--- src/rtl/spi_slave_if.sv ---
// SPI pin and controller byte-bus bundle for spi_slave.
// The host/controller side uses the master modport and the slave block uses the slave modport.
interface spi_slave_if;
    logic       spi_sck;
    logic       spi_cs_n;
    logic       spi_mosi;
    wire        spi_miso;
    logic [7:0] tx_byte;
    logic [7:0] rx_byte;
    logic       rx_stb;
    logic       tsx_start;

    modport slave (
        input  spi_sck,
        input  spi_cs_n,
        input  spi_mosi,
        input  tx_byte,
        output spi_miso,
        output rx_byte,
        output rx_stb,
        output tsx_start
    );

    modport master (
        output spi_sck,
        output spi_cs_n,
        output spi_mosi,
        output tx_byte,
        input  spi_miso,
        input  rx_byte,
        input  rx_stb,
        input  tsx_start
    );
endinterface

--- src/rtl/spi_slave.sv ---
// SPI mode-0 slave oversampled on clk: bytes out on rx_byte/rx_stb, reply byte in on tx_byte.
// Optional SPI_MISO_HIZ_EN: MISO floats while deselected or in reset (shared MISO line).
//
// state   | meaning
// S_IDLE  | deselected, or selected but waiting for a fresh CS fall
// S_LOAD  | one wait cycle for the controller's reply, then load tx_shift
// S_SHIFT | shifting bits on detected SCK edges
module spi_slave #(
    parameter int SYNC_STAGES = 2   // legal range 2..3
) (
    input  logic        clk,
    input  logic        rst,
    spi_slave_if.slave  bus
);

    localparam logic [1:0] S_IDLE  = 2'd0;
    localparam logic [1:0] S_LOAD  = 2'd1;
    localparam logic [1:0] S_SHIFT = 2'd2;

    localparam logic [1:0] FILL_DONE = 2'(SYNC_STAGES);

    logic [SYNC_STAGES-1:0] sck_sync;
    logic [SYNC_STAGES-1:0] cs_sync;
    logic [SYNC_STAGES-1:0] mosi_sync;
    logic                   sck_q;
    logic                   cs_q;
    logic                   sck_s;
    logic                   cs_s;
    logic                   mosi_s;
    logic                   sck_rise;
    logic                   sck_fall;
    logic                   cs_fall;

    logic [1:0]             fill_cnt;
    logic                   armed;

    logic [1:0]             state;
    logic                   load_wait;
    logic [7:0]             tx_shift;
    logic [7:0]             rx_shift;
    logic [2:0]             bit_cnt;
    logic                   reload;
    logic [7:0]             rx_byte_r;
    logic                   rx_stb_r;
    logic                   tsx_start_r;

    always_ff @(posedge clk) begin
        if (rst) begin
            sck_sync  <= '0;
            cs_sync   <= '1;
            mosi_sync <= '0;
            sck_q     <= 1'b0;
            cs_q      <= 1'b1;
        end else begin
            sck_sync  <= {sck_sync[SYNC_STAGES-2:0],  bus.spi_sck};
            cs_sync   <= {cs_sync[SYNC_STAGES-2:0],   bus.spi_cs_n};
            mosi_sync <= {mosi_sync[SYNC_STAGES-2:0], bus.spi_mosi};
            sck_q     <= sck_s;
            cs_q      <= cs_s;
        end
    end

    assign sck_s  = sck_sync[SYNC_STAGES-1];
    assign cs_s   = cs_sync[SYNC_STAGES-1];
    assign mosi_s = mosi_sync[SYNC_STAGES-1];

    assign sck_rise = sck_s & ~sck_q;
    assign sck_fall = ~sck_s & sck_q;

    // The chain resets to CS=1, so a CS_N held low through reset would look like a
    // fall once the chain flushes. Only arm after a real high level has been seen.
    always_ff @(posedge clk) begin
        if (rst) begin
            fill_cnt <= 2'd0;
            armed    <= 1'b0;
        end else begin
            if (fill_cnt != FILL_DONE)
                fill_cnt <= fill_cnt + 2'd1;
            else if (cs_s)
                armed <= 1'b1;
        end
    end

    assign cs_fall = armed & cs_q & ~cs_s;

    always_ff @(posedge clk) begin
        if (rst) begin
            state       <= S_IDLE;
            load_wait   <= 1'b0;
            tx_shift    <= 8'h00;
            rx_shift    <= 8'h00;
            bit_cnt     <= 3'd0;
            reload      <= 1'b0;
            rx_byte_r   <= 8'h00;
            rx_stb_r    <= 1'b0;
            tsx_start_r <= 1'b0;
        end else begin
            rx_stb_r    <= 1'b0;
            tsx_start_r <= 1'b0;
            if (cs_s) begin
                // Deselect wins over any same-cycle SCK edge; a partial byte is dropped.
                state     <= S_IDLE;
                load_wait <= 1'b0;
                rx_shift  <= 8'h00;
                bit_cnt   <= 3'd0;
                reload    <= 1'b0;
            end else begin
                case (state)
                    S_IDLE: begin
                        if (cs_fall) begin
                            state       <= S_LOAD;
                            load_wait   <= 1'b0;
                            tsx_start_r <= 1'b1;
                        end
                    end
                    S_LOAD: begin
                        if (!load_wait) begin
                            load_wait <= 1'b1;
                        end else begin
                            load_wait <= 1'b0;
                            tx_shift  <= bus.tx_byte;
                            bit_cnt   <= 3'd0;
                            reload    <= 1'b0;
                            state     <= S_SHIFT;
                        end
                    end
                    S_SHIFT: begin
                        if (sck_rise) begin
                            rx_shift <= {rx_shift[6:0], mosi_s};
                            if (bit_cnt == 3'd7) begin
                                rx_byte_r <= {rx_shift[6:0], mosi_s};
                                rx_stb_r  <= 1'b1;
                                bit_cnt   <= 3'd0;
                                reload    <= 1'b1;
                            end else begin
                                bit_cnt <= bit_cnt + 3'd1;
                            end
                        end else if (sck_fall) begin
                            if (reload) begin
                                tx_shift <= bus.tx_byte;
                                reload   <= 1'b0;
                            end else begin
                                tx_shift <= {tx_shift[6:0], 1'b0};
                            end
                        end
                    end
                    default: state <= S_IDLE;
                endcase
            end
        end
    end

    assign bus.rx_byte   = rx_byte_r;
    assign bus.rx_stb    = rx_stb_r;
    assign bus.tsx_start = tsx_start_r;

`ifdef SPI_MISO_HIZ_EN
    assign bus.spi_miso = (cs_s || rst) ? 1'bz : tx_shift[7];
`else
    assign bus.spi_miso = cs_s ? 1'b0 : tx_shift[7];
`endif

endmodule

--- src/flat_wrapper.sv ---
// flat-port wrapper written by rule: the top's interface ports become plain ports
module spi_slave_flat 
#(
    parameter int SYNC_STAGES = 2                      
)
  (clk, rst, bus_spi_sck, bus_spi_cs_n, bus_spi_mosi, bus_tx_byte, bus_spi_miso, bus_rx_byte, bus_rx_stb, bus_tsx_start);
  spi_slave_if bus_i ();
  input  logic clk;
  input  logic rst;
  input wire logic [$bits(bus_i.spi_sck)-1:0] bus_spi_sck;
  input wire logic [$bits(bus_i.spi_cs_n)-1:0] bus_spi_cs_n;
  input wire logic [$bits(bus_i.spi_mosi)-1:0] bus_spi_mosi;
  input wire logic [$bits(bus_i.tx_byte)-1:0] bus_tx_byte;
  output wire logic [$bits(bus_i.spi_miso)-1:0] bus_spi_miso;
  output wire logic [$bits(bus_i.rx_byte)-1:0] bus_rx_byte;
  output wire logic [$bits(bus_i.rx_stb)-1:0] bus_rx_stb;
  output wire logic [$bits(bus_i.tsx_start)-1:0] bus_tsx_start;
  assign bus_i.spi_sck = bus_spi_sck;
  assign bus_i.spi_cs_n = bus_spi_cs_n;
  assign bus_i.spi_mosi = bus_spi_mosi;
  assign bus_i.tx_byte = bus_tx_byte;
  assign bus_spi_miso = bus_i.spi_miso;
  assign bus_rx_byte = bus_i.rx_byte;
  assign bus_rx_stb = bus_i.rx_stb;
  assign bus_tsx_start = bus_i.tsx_start;
  spi_slave #(.SYNC_STAGES(SYNC_STAGES)) u_core (.clk(clk), .rst(rst), .bus(bus_i));
endmodule
--- config.mk ---
export PLATFORM = asap7
export DESIGN_NAME = spi_slave_flat
export DESIGN_NICKNAME = d
export VERILOG_FILES = /design/src/rtl/spi_slave_if.sv /design/src/rtl/spi_slave.sv /design/src/flat_wrapper.sv
export SDC_FILE = /design/constraint.sdc
export NUM_CORES = 1
export LEC_CHECK = 0
export BUFFER_PORTS_ARGS = -buffer_cell BUFx4_ASAP7_75t_R
export CORE_ASPECT_RATIO = 1.1
export CORE_MARGIN = 2
export CORE_UTILIZATION = 35
export CORNER = TC
export DETAILED_ROUTE_END_ITERATION = 8
export PLACE_DENSITY = 0.59
export SLEW_MARGIN = 5
export SYNTH_ARGS = -nofsm -noshare
export SYNTH_HDL_FRONTEND = slang
export SYNTH_SLANG_ARGS = --single-unit
--- constraint.sdc ---
# times in ps, capacitances in fF
create_clock -name clk -period 320 [get_ports clk]
set_input_delay 96 -clock clk [delete_from_list [all_inputs] [get_ports clk]]
set_output_delay 96 -clock clk [all_outputs]
set_load 10 [all_outputs]
* Word-level counts from Yosys, hierarchy flattened
Index checks and enable logic that the tools add are counted.
Widths: inputs -> output; s select.
** Word-level totals
- Register bits after elaboration :: 43
- Output and inout bits :: 11
- Word-level logic and storage cells :: 77
** Cells by class
- Add/subtract/negate cells :: 2
- Equal/unequal tests :: 11
- Muxes and demuxes :: 23
- Bitwise operators :: 11
- Reduce and logical (&&, ||, !) cells :: 14
** Operators with widths (count)
- $mux 8 :: 4
- $pmux 8 s2 :: 1
- $mux 1 :: 9
- $mux 3 :: 3
- $ne 2x1->1 const B :: 4
- $reduce_and 4->1 :: 2
- $not 1->1 :: 7
- $pmux 2 s3 :: 1
- $pmux 3 s2 :: 1
- $reduce_and 2->1 :: 3
- $reduce_and 3->1 :: 2
- $reduce_and 5->1 :: 1
- $and 1x1->1 :: 4
- $mux 2 :: 2
- $ne 2x2->1 const B :: 2
- $pmux 1 s2 :: 2
- $reduce_bool 2->1 :: 2
- $reduce_or 4->1 :: 1
- $add 3x1->3 const B :: 1
- $eq 3x3->1 const B :: 1
- $ne 3x1->1 const B :: 1
- $ne 3x3->1 const B :: 1
- $reduce_or 3->1 :: 1
- $add 2x1->2 const B :: 1
- 4 further kinds :: 4

* Longest topological paths before layout
Gate-level depths: netlist (run 1).
- Word-level depth :: 5
- Mapped depth :: 7

* Least setup slack after synthesis (run 1)
OpenSTA, ideal clock, no wires.
- Path type :: flip-flop to flip-flop
- From :: reg u_core.state[0]
- To :: reg u_core.rx_byte_r[4], in the netlist u_core.bus.rx_byte[4]
- Data arrival time :: 250.7 ps
- Data required time :: 299.9 ps
- Path slack :: 49.2 ps
- Cell stages (with the launch flop) :: 7
- Path buffers :: 1
- Clock period less this slack :: 270.8 ps
- Cell sequence :: DFFHQNx1 > INVx4 > OR4x2 > OR3x2 > BUFx6f > NAND2x1 > OA211x2
** On the way
- Longest elaborated chain between the ends :: 2
** Ends and longest elaborated chain
- from (decl) :: line spi_slave.sv:37 : logic [1:0] state;
- from (signal assigned) :: line spi_slave.sv:88 : state <= S_IDLE;
- from (signal assigned) :: line spi_slave.sv:102 : state <= S_IDLE;
- from (signal assigned) :: line spi_slave.sv:111 : state <= S_LOAD;
- $eq 2x2->1 :: line spi_slave.sv:108 : case (state)
- $reduce_and 4->1 (no source line)
- to (signal assigned) :: line spi_slave.sv:131 : rx_byte_r <= {rx_shift[6:0], mosi_s};
- to (decl) :: line spi_slave.sv:43 : logic [7:0] rx_byte_r;
No other way between the ends.
A chain may end at the register's enable or synchronous reset.

* Final worst setup path (run 1)
- From :: reg u_core.cs_sync[1]
- To :: out bus_spi_miso
** On the way
- Longest elaborated chain between the ends :: 1
** Ends and longest elaborated chain
- from (decl) :: line spi_slave.sv:23 : logic [SYNC_STAGES-1:0] cs_sync;
- from (signal assigned) :: line spi_slave.sv:56 : cs_sync <= {cs_sync[SYNC_STAGES-2:0], bus.spi_cs_n};
- $mux 1 :: line spi_slave.sv:160 : assign bus.spi_miso = cs_s ? 1'b0 : tx_shift[7];
- to (decl) :: line flat_wrapper.sv:14 : output wire logic [$bits(bus_i.spi_miso)-1:0] bus_spi_miso;
No other way between the ends.

==> results.toml, run 1 <==
[status]
run_status = "complete, no violations"

[route]
drtIter0Drc = 51
wl_per_cell_um = 1.453
drc = 0
vias = 1560
final_antenna_net_count = 0
viasPerCell = 5.612
wl_um = 404
firstDrtPassIters = 2

[global_routing]
grt_max_degree = 16
overflow = 0
track_usage_pct = 3.236
grt_pass1_vias = 1383
grt_pass1_wl_um = 663

[floorplan]
rows = 32
initial_utilization_pct = 36.47
die_w_um = 12.12
chipHeight_um = 12.93
dieArea_um2 = 156.6
fp.coreArea_um2 = 69.52
ios = 24

[timing]
grt_setup_unrepaired = "no"
hold_viol_final = 0
finalSetupTns_ps = 0
final_max_slew_viol_count = 0
fin_crit_ps = 301.0
fin_crit_sh_pct = 94.05
hold_slack_ps = 44.35
setup_slack_ps = 19.04
finalSetupViolCount = 0
fin_skew_ps = 4.984
timing.fmax_mhz = 3323
slew_headroom_pct = 61.49
worstMarginPinSlew_ps = 123.2

[cts]
cts_made_buffers = 5
clock_latency_ps = 55
cts_buffer_depth = 2
path_clk_slew_ps = 39
cts_root_buf = "BUFx2"
cts_sinks = 43
htreeDepth = 2
cts_tree = "built"

[worst_setup_path]
path_class = "reg -> out"
worstSetupEndpointType = "output port"
cp_max_fo = 4
cp.required_ps = 224
critPathArrivalTime_ps = 205
start_kind = "flop"

[placed_design]
dpl_worst_slack_ps = 44.11
gp_congestion = 0.5348
dpl.hpwl_um = 303.8
port_buffers = 23
dp_cells = 268

[final_layout]
nFillCells = 340
areaGrowthSynthToFinish_pct = 20.07
final_nets = 226
final_cells = 278
drive_gt1_share_pct = 34.58
diodes = 0

[logic_synthesis]
synth_adder_area_share_pct = 0
yosys_warnings = 1
synth_xor_area_share_pct = 0.6325
yosys.area_share.simple_pct = 20.93
synth_fp_nets = 199
synthDistinctLibCells = 23
synthesis.area_um2 = 25.36
syn_inst = 186
ys_seq_elements = 43
synth_compound_area_share_pct = 20.70
synth_comb_area_leader = "simple AND/OR/NAND/NOR gates"
seq_area_frac_synth_pct = 49.45
synth.avg_cell_area_um2 = 0.1363

[worst_hold_path]
hold_path.class = "reg -> reg"

[pwr]
vdd_drop_max_mv = 2.402
powerDensity_nw_per_um2 = 9698
leakagePower_nw = 28.23
power_mw = 0.2952

[flow_run]
drv_cap = 0
[cells in the final DEF, fill, tap and decap left out]
master / instances
BUFx10: 1
OR4x1: 2
DFFHQNx1: 42
BUFx2: 6
BUFx4: 23
BUFx24: 1
OA21x2: 2
AO32x1: 2
OR2x2: 1
AO21x1: 5
INVx1: 31
AND3x1: 8
AND4x1: 3
BUFx3: 5
DFFHQNx2: 1
INVx4: 1
OR3x2: 1
AND2x2: 6
OAI21x1: 1
AOI21x1: 3
XOR2x2: 1
NAND2x1: 25
OR4x2: 2
OA211x2: 23
NOR2x1: 6
AOI211x1: 7
OR3x1: 5
[layer usage]
layer  GRT usage [%]  wire (um)
M7                 0          0
M3             5.144        166
M5            0.8403          7
M2             8.002        189
M4             1.960         40
M6                 0          0
[power breakdown]
group	leakage, nW	total, mW	switching, mW	internal, mW
clock	1.43	0.115	0.0517	0.0629
sequential	9.50	0.165	0.00271	0.162
combinational	17.3	0.0159	0.00624	0.00966
[worst paths after layout]
kind                                     start                            endpoint  slack (ps)  cells past startpoint
setup / recovery  u_core.cs_sync[1]$_SDFF_PP1_                        bus_spi_miso          19                      3
hold / removal    u_core.cs_sync[0]$_SDFF_PP1_        u_core.cs_sync[1]$_SDFF_PP1_          44                      1
setup reg to reg  u_core.state[0]$_SDFFE_PP0P_  u_core.bus.rx_byte[5]$_SDFFE_PP0P_          41                      5
hold reg to reg   u_core.cs_sync[0]$_SDFF_PP1_        u_core.cs_sync[1]$_SDFF_PP1_          44                      1
[Yosys cell counts, drive strengths merged]
cell     n  area share (%)
BUF      8             2.6
XOR2     1            0.63
OA21     2            0.81
INV     32             5.7
AND2     6             2.1
NOR2     6             2.1
AND3     8             2.8
OR4      4             1.7
AOI211   7             4.8
AND4     3             1.2
AO32     2            0.92
OAI21    1            0.46
AO21     5             1.7
AOI21    3             1.4
OA211   23              11
OR3      6             2.1
DFFHQN  43              49
OR2      1            0.35
NAND2   25             8.6
[area by class of cell]
type | count | area (um^2) | area share [%]
tap | 64 | 1.866 | 6.130
sequential | 43 | 12.55 | 41.24
timing repair buffer | 28 | 2.785 | 9.148
multi-input combinational | 103 | 10.72 | 35.20
inverter | 32 | 1.443 | 4.741
clock buffer | 8 | 1.079 | 3.544
[per-stage QoR]
| stage | instance area (um^2) | utilization, % |
|---|---|---|
| 4_1_cts | 30.25 | 43.52 |
| 2_1_floorplan | 25.35 | - |
| 3_5_place_dp | 29.17 | 41.97 |
| 3_3_place_gp | 29.17 | 41.97 |
| 6_report | 30.44 | 43.79 |
| 5_1_grt | 30.44 | 43.79 |
[repair_timing]
item | 4_1_cts | 5_1_grt
hold buffers | 0 | 0
resized for setup | 0 | 1
setup buffers | 0 | 2
endpoints found under the setup margin | 0 | 1
[kinds of logic (layout without fill, tap and decap cells)]
group	Yosys count	after routing
AOI/OAI and AO/OA	43	43
xor gates and xnor gates	1	1
buffers and inverters	40	68
DFF	43	43
and+or+nand+nor	59	59
[worst max-delay path, stage by stage, from the launching register on]
cell and delay [ps]:
DFFHQNx2 73, INVx1 23, NOR2x1 15, BUFx4 37
[sequential cells by signal (all words and copies together), names as in the netlist, 3 cells and up]
register,flops
u_core.bus.rx_byte,8
u_core.tx_shift,8
u_core.rx_shift,7
u_core.bit_cnt,3
Power figures use the tool's default switching activity.
==> run 2, diff against run 1 <==
--- a/config.mk
+++ b/config.mk
@@ -12,6 +12,7 @@
 export CORNER = TC
 export DETAILED_ROUTE_END_ITERATION = 8
 export PLACE_DENSITY = 0.59
+export REMOVE_ABC_BUFFERS = 1
 export SLEW_MARGIN = 5
 export SYNTH_ARGS = -nofsm -noshare
 export SYNTH_HDL_FRONTEND = slang
==> results.toml, run 2 (synthesis gave the netlist of run 1 again) <==
[final_layout]
areaGrowthSynthToFinish_pct = 18.63
layout.cells.most_common = "DFFHQNx1"
final_core_util_pct = 43.27
final_area_um2 = 30.08
diodes = 0
final_cell_mix = "DFFHQNx1, INVx1, NAND2x1"
drive_gt1_share_pct = 33.65
final_cells = 275
final_nets = 225

[timing]
grt_setup_unrepaired = "no"
fin_skew_ps = 5.870
fin_crit_ps = 301.2
timing.fmax_mhz = 3321
final_max_slew_viol_count = 0
hold_slack_ps = 43.78
finalSetupViolCount = 0
slew_headroom_pct = 61.85
worstMarginPinSlew_ps = 122.1
fin_crit_sh_pct = 94.11
setup_slack_ps = 18.84
hold_viol_final = 0
finalSetupTns_ps = 0

[floorplan]
initial_utilization_pct = 36.47
fp.coreArea_um2 = 69.52
chipHeight_um = 12.93
dieArea_um2 = 156.6
ios = 24
rows = 32
die_w_um = 12.12

[worst_setup_path]
cp.required_ps = 224
worstSetupEndpointType = "output port"
r2r_end = "u_core.bus.rx_byte[0]$_SDFFE_PP0P_"
critPathSlowestCell = "DFFHQNx2"
start_kind = "flop"
r2r_cells = 5
crit_chain = "INVx1 > NOR2x1 > BUFx4"
cp_max_fo = 4
cp-startpoint = "u_core.cs_sync[1]$_SDFF_PP1_"
critPathTopFamily = "flip-flops"
cp_num_buf_inv = 2
rr_startpoint = "u_core.state[0]$_SDFFE_PP0P_"
critPathArrivalTime_ps = 205
reg2reg_setup_slack_ps = 33
path_class = "reg -> out"
cp_slowest_stage_delay_ps = 73

[route]
firstDrtPassIters = 3
highest_layer = "M5"
drc = 0
viasPerCell = 5.585
wl_um = 393
route.m4.wl_um = 34
drtIter0Drc = 38
dr_wl_m3_um = 166
vias = 1536
final_antenna_net_count = 0
m2Wirelength_um = 184
wl_per_cell_um = 1.429

[pwr]
leakagePower_nw = 27.70
vdd_drop_max_mv = 2.144
power_mw = 0.2759
powerDensity_nw_per_um2 = 9172

[cts]
htreeDepth = 2
clock_latency_ps = 54
path_clk_slew_ps = 36
cts_tree = "built"
cts_root_buf = "BUFx2"
cts_buffer_depth = 2
cts_sinks = 43
holdBufCountCts = 0
cts_made_buffers = 5

[placed_design]
post_dp_cell_area_um2 = 29.17
gp_congestion = 0.5224
dpl_worst_slack_ps = 40.13
port_buffers = 23
dp_cells = 268
dpl.hpwl_um = 295.3

[flow_run]
drv_cap = 0

[worst_hold_path]
hold_path.class = "reg -> reg"
min_path_cells = 1
min_to = "u_core.cs_sync[1]$_SDFF_PP1_"
hold_start = "u_core.cs_sync[0]$_SDFF_PP1_"

[global_routing]
grt_max_degree = 16
grt_pass1_wl_um = 658
overflow = 0
grt_pass1_vias = 1420
track_usage_pct = 3.219

[status]
run_status = "complete, no violations"
[run 2: worst reg2reg max path: stages, from the launching register on]
cell and delay (ps):
DFFHQNx1 85, INVx4 18, OR4x2 55, OR3x2 62
NAND2x1 24, OA211x2 29
[run 2: worst max-delay path by stage]
stage	to	slack [ps]	cells past startpoint
after floorplan	u_core.reload$_SDFFE_PP0P_	55	5
final	bus_spi_miso	19	3
after global routing	bus_spi_miso	6	3
after global placement	u_core.bus.rx_byte[0]$_SDFFE_PP0P_	42	5
after detailed placement	u_core.bus.rx_byte[0]$_SDFFE_PP0P_	40	5
after CTS	bus_spi_miso	3	3
[run 2: layout make-up]
class	count	area, um^2
flip-flops and latches	43	12.55
multi-input cells	103	10.72
well taps	64	1.866
fillers	355	39.44
repair buffers	27	2.697
inverters	32	1.443
clock buffers	6	0.8019
[run 2: power by group]
group	switching [mW]	leakage, nW	internal (mW)
clock network	0.0485	1.06	0.0470
logic	0.00616	17.1	0.00949
registers	0.00263	9.50	0.162
[run 2: what timing repair did]
item,4_1_cts,5_1_grt
setup endpoints to repair,0,1
gates resized for setup,0,1
setup buffers,0,1
[run 2: routing by layer]
metal / global-route usage, % / vias up
M7: 0 / -
M6: 0 / 0
M5: 0.8929 / 0
M4: 1.910 / 10
M3: 5.609 / 59
M2: 7.386 / 795
M1: - / 672
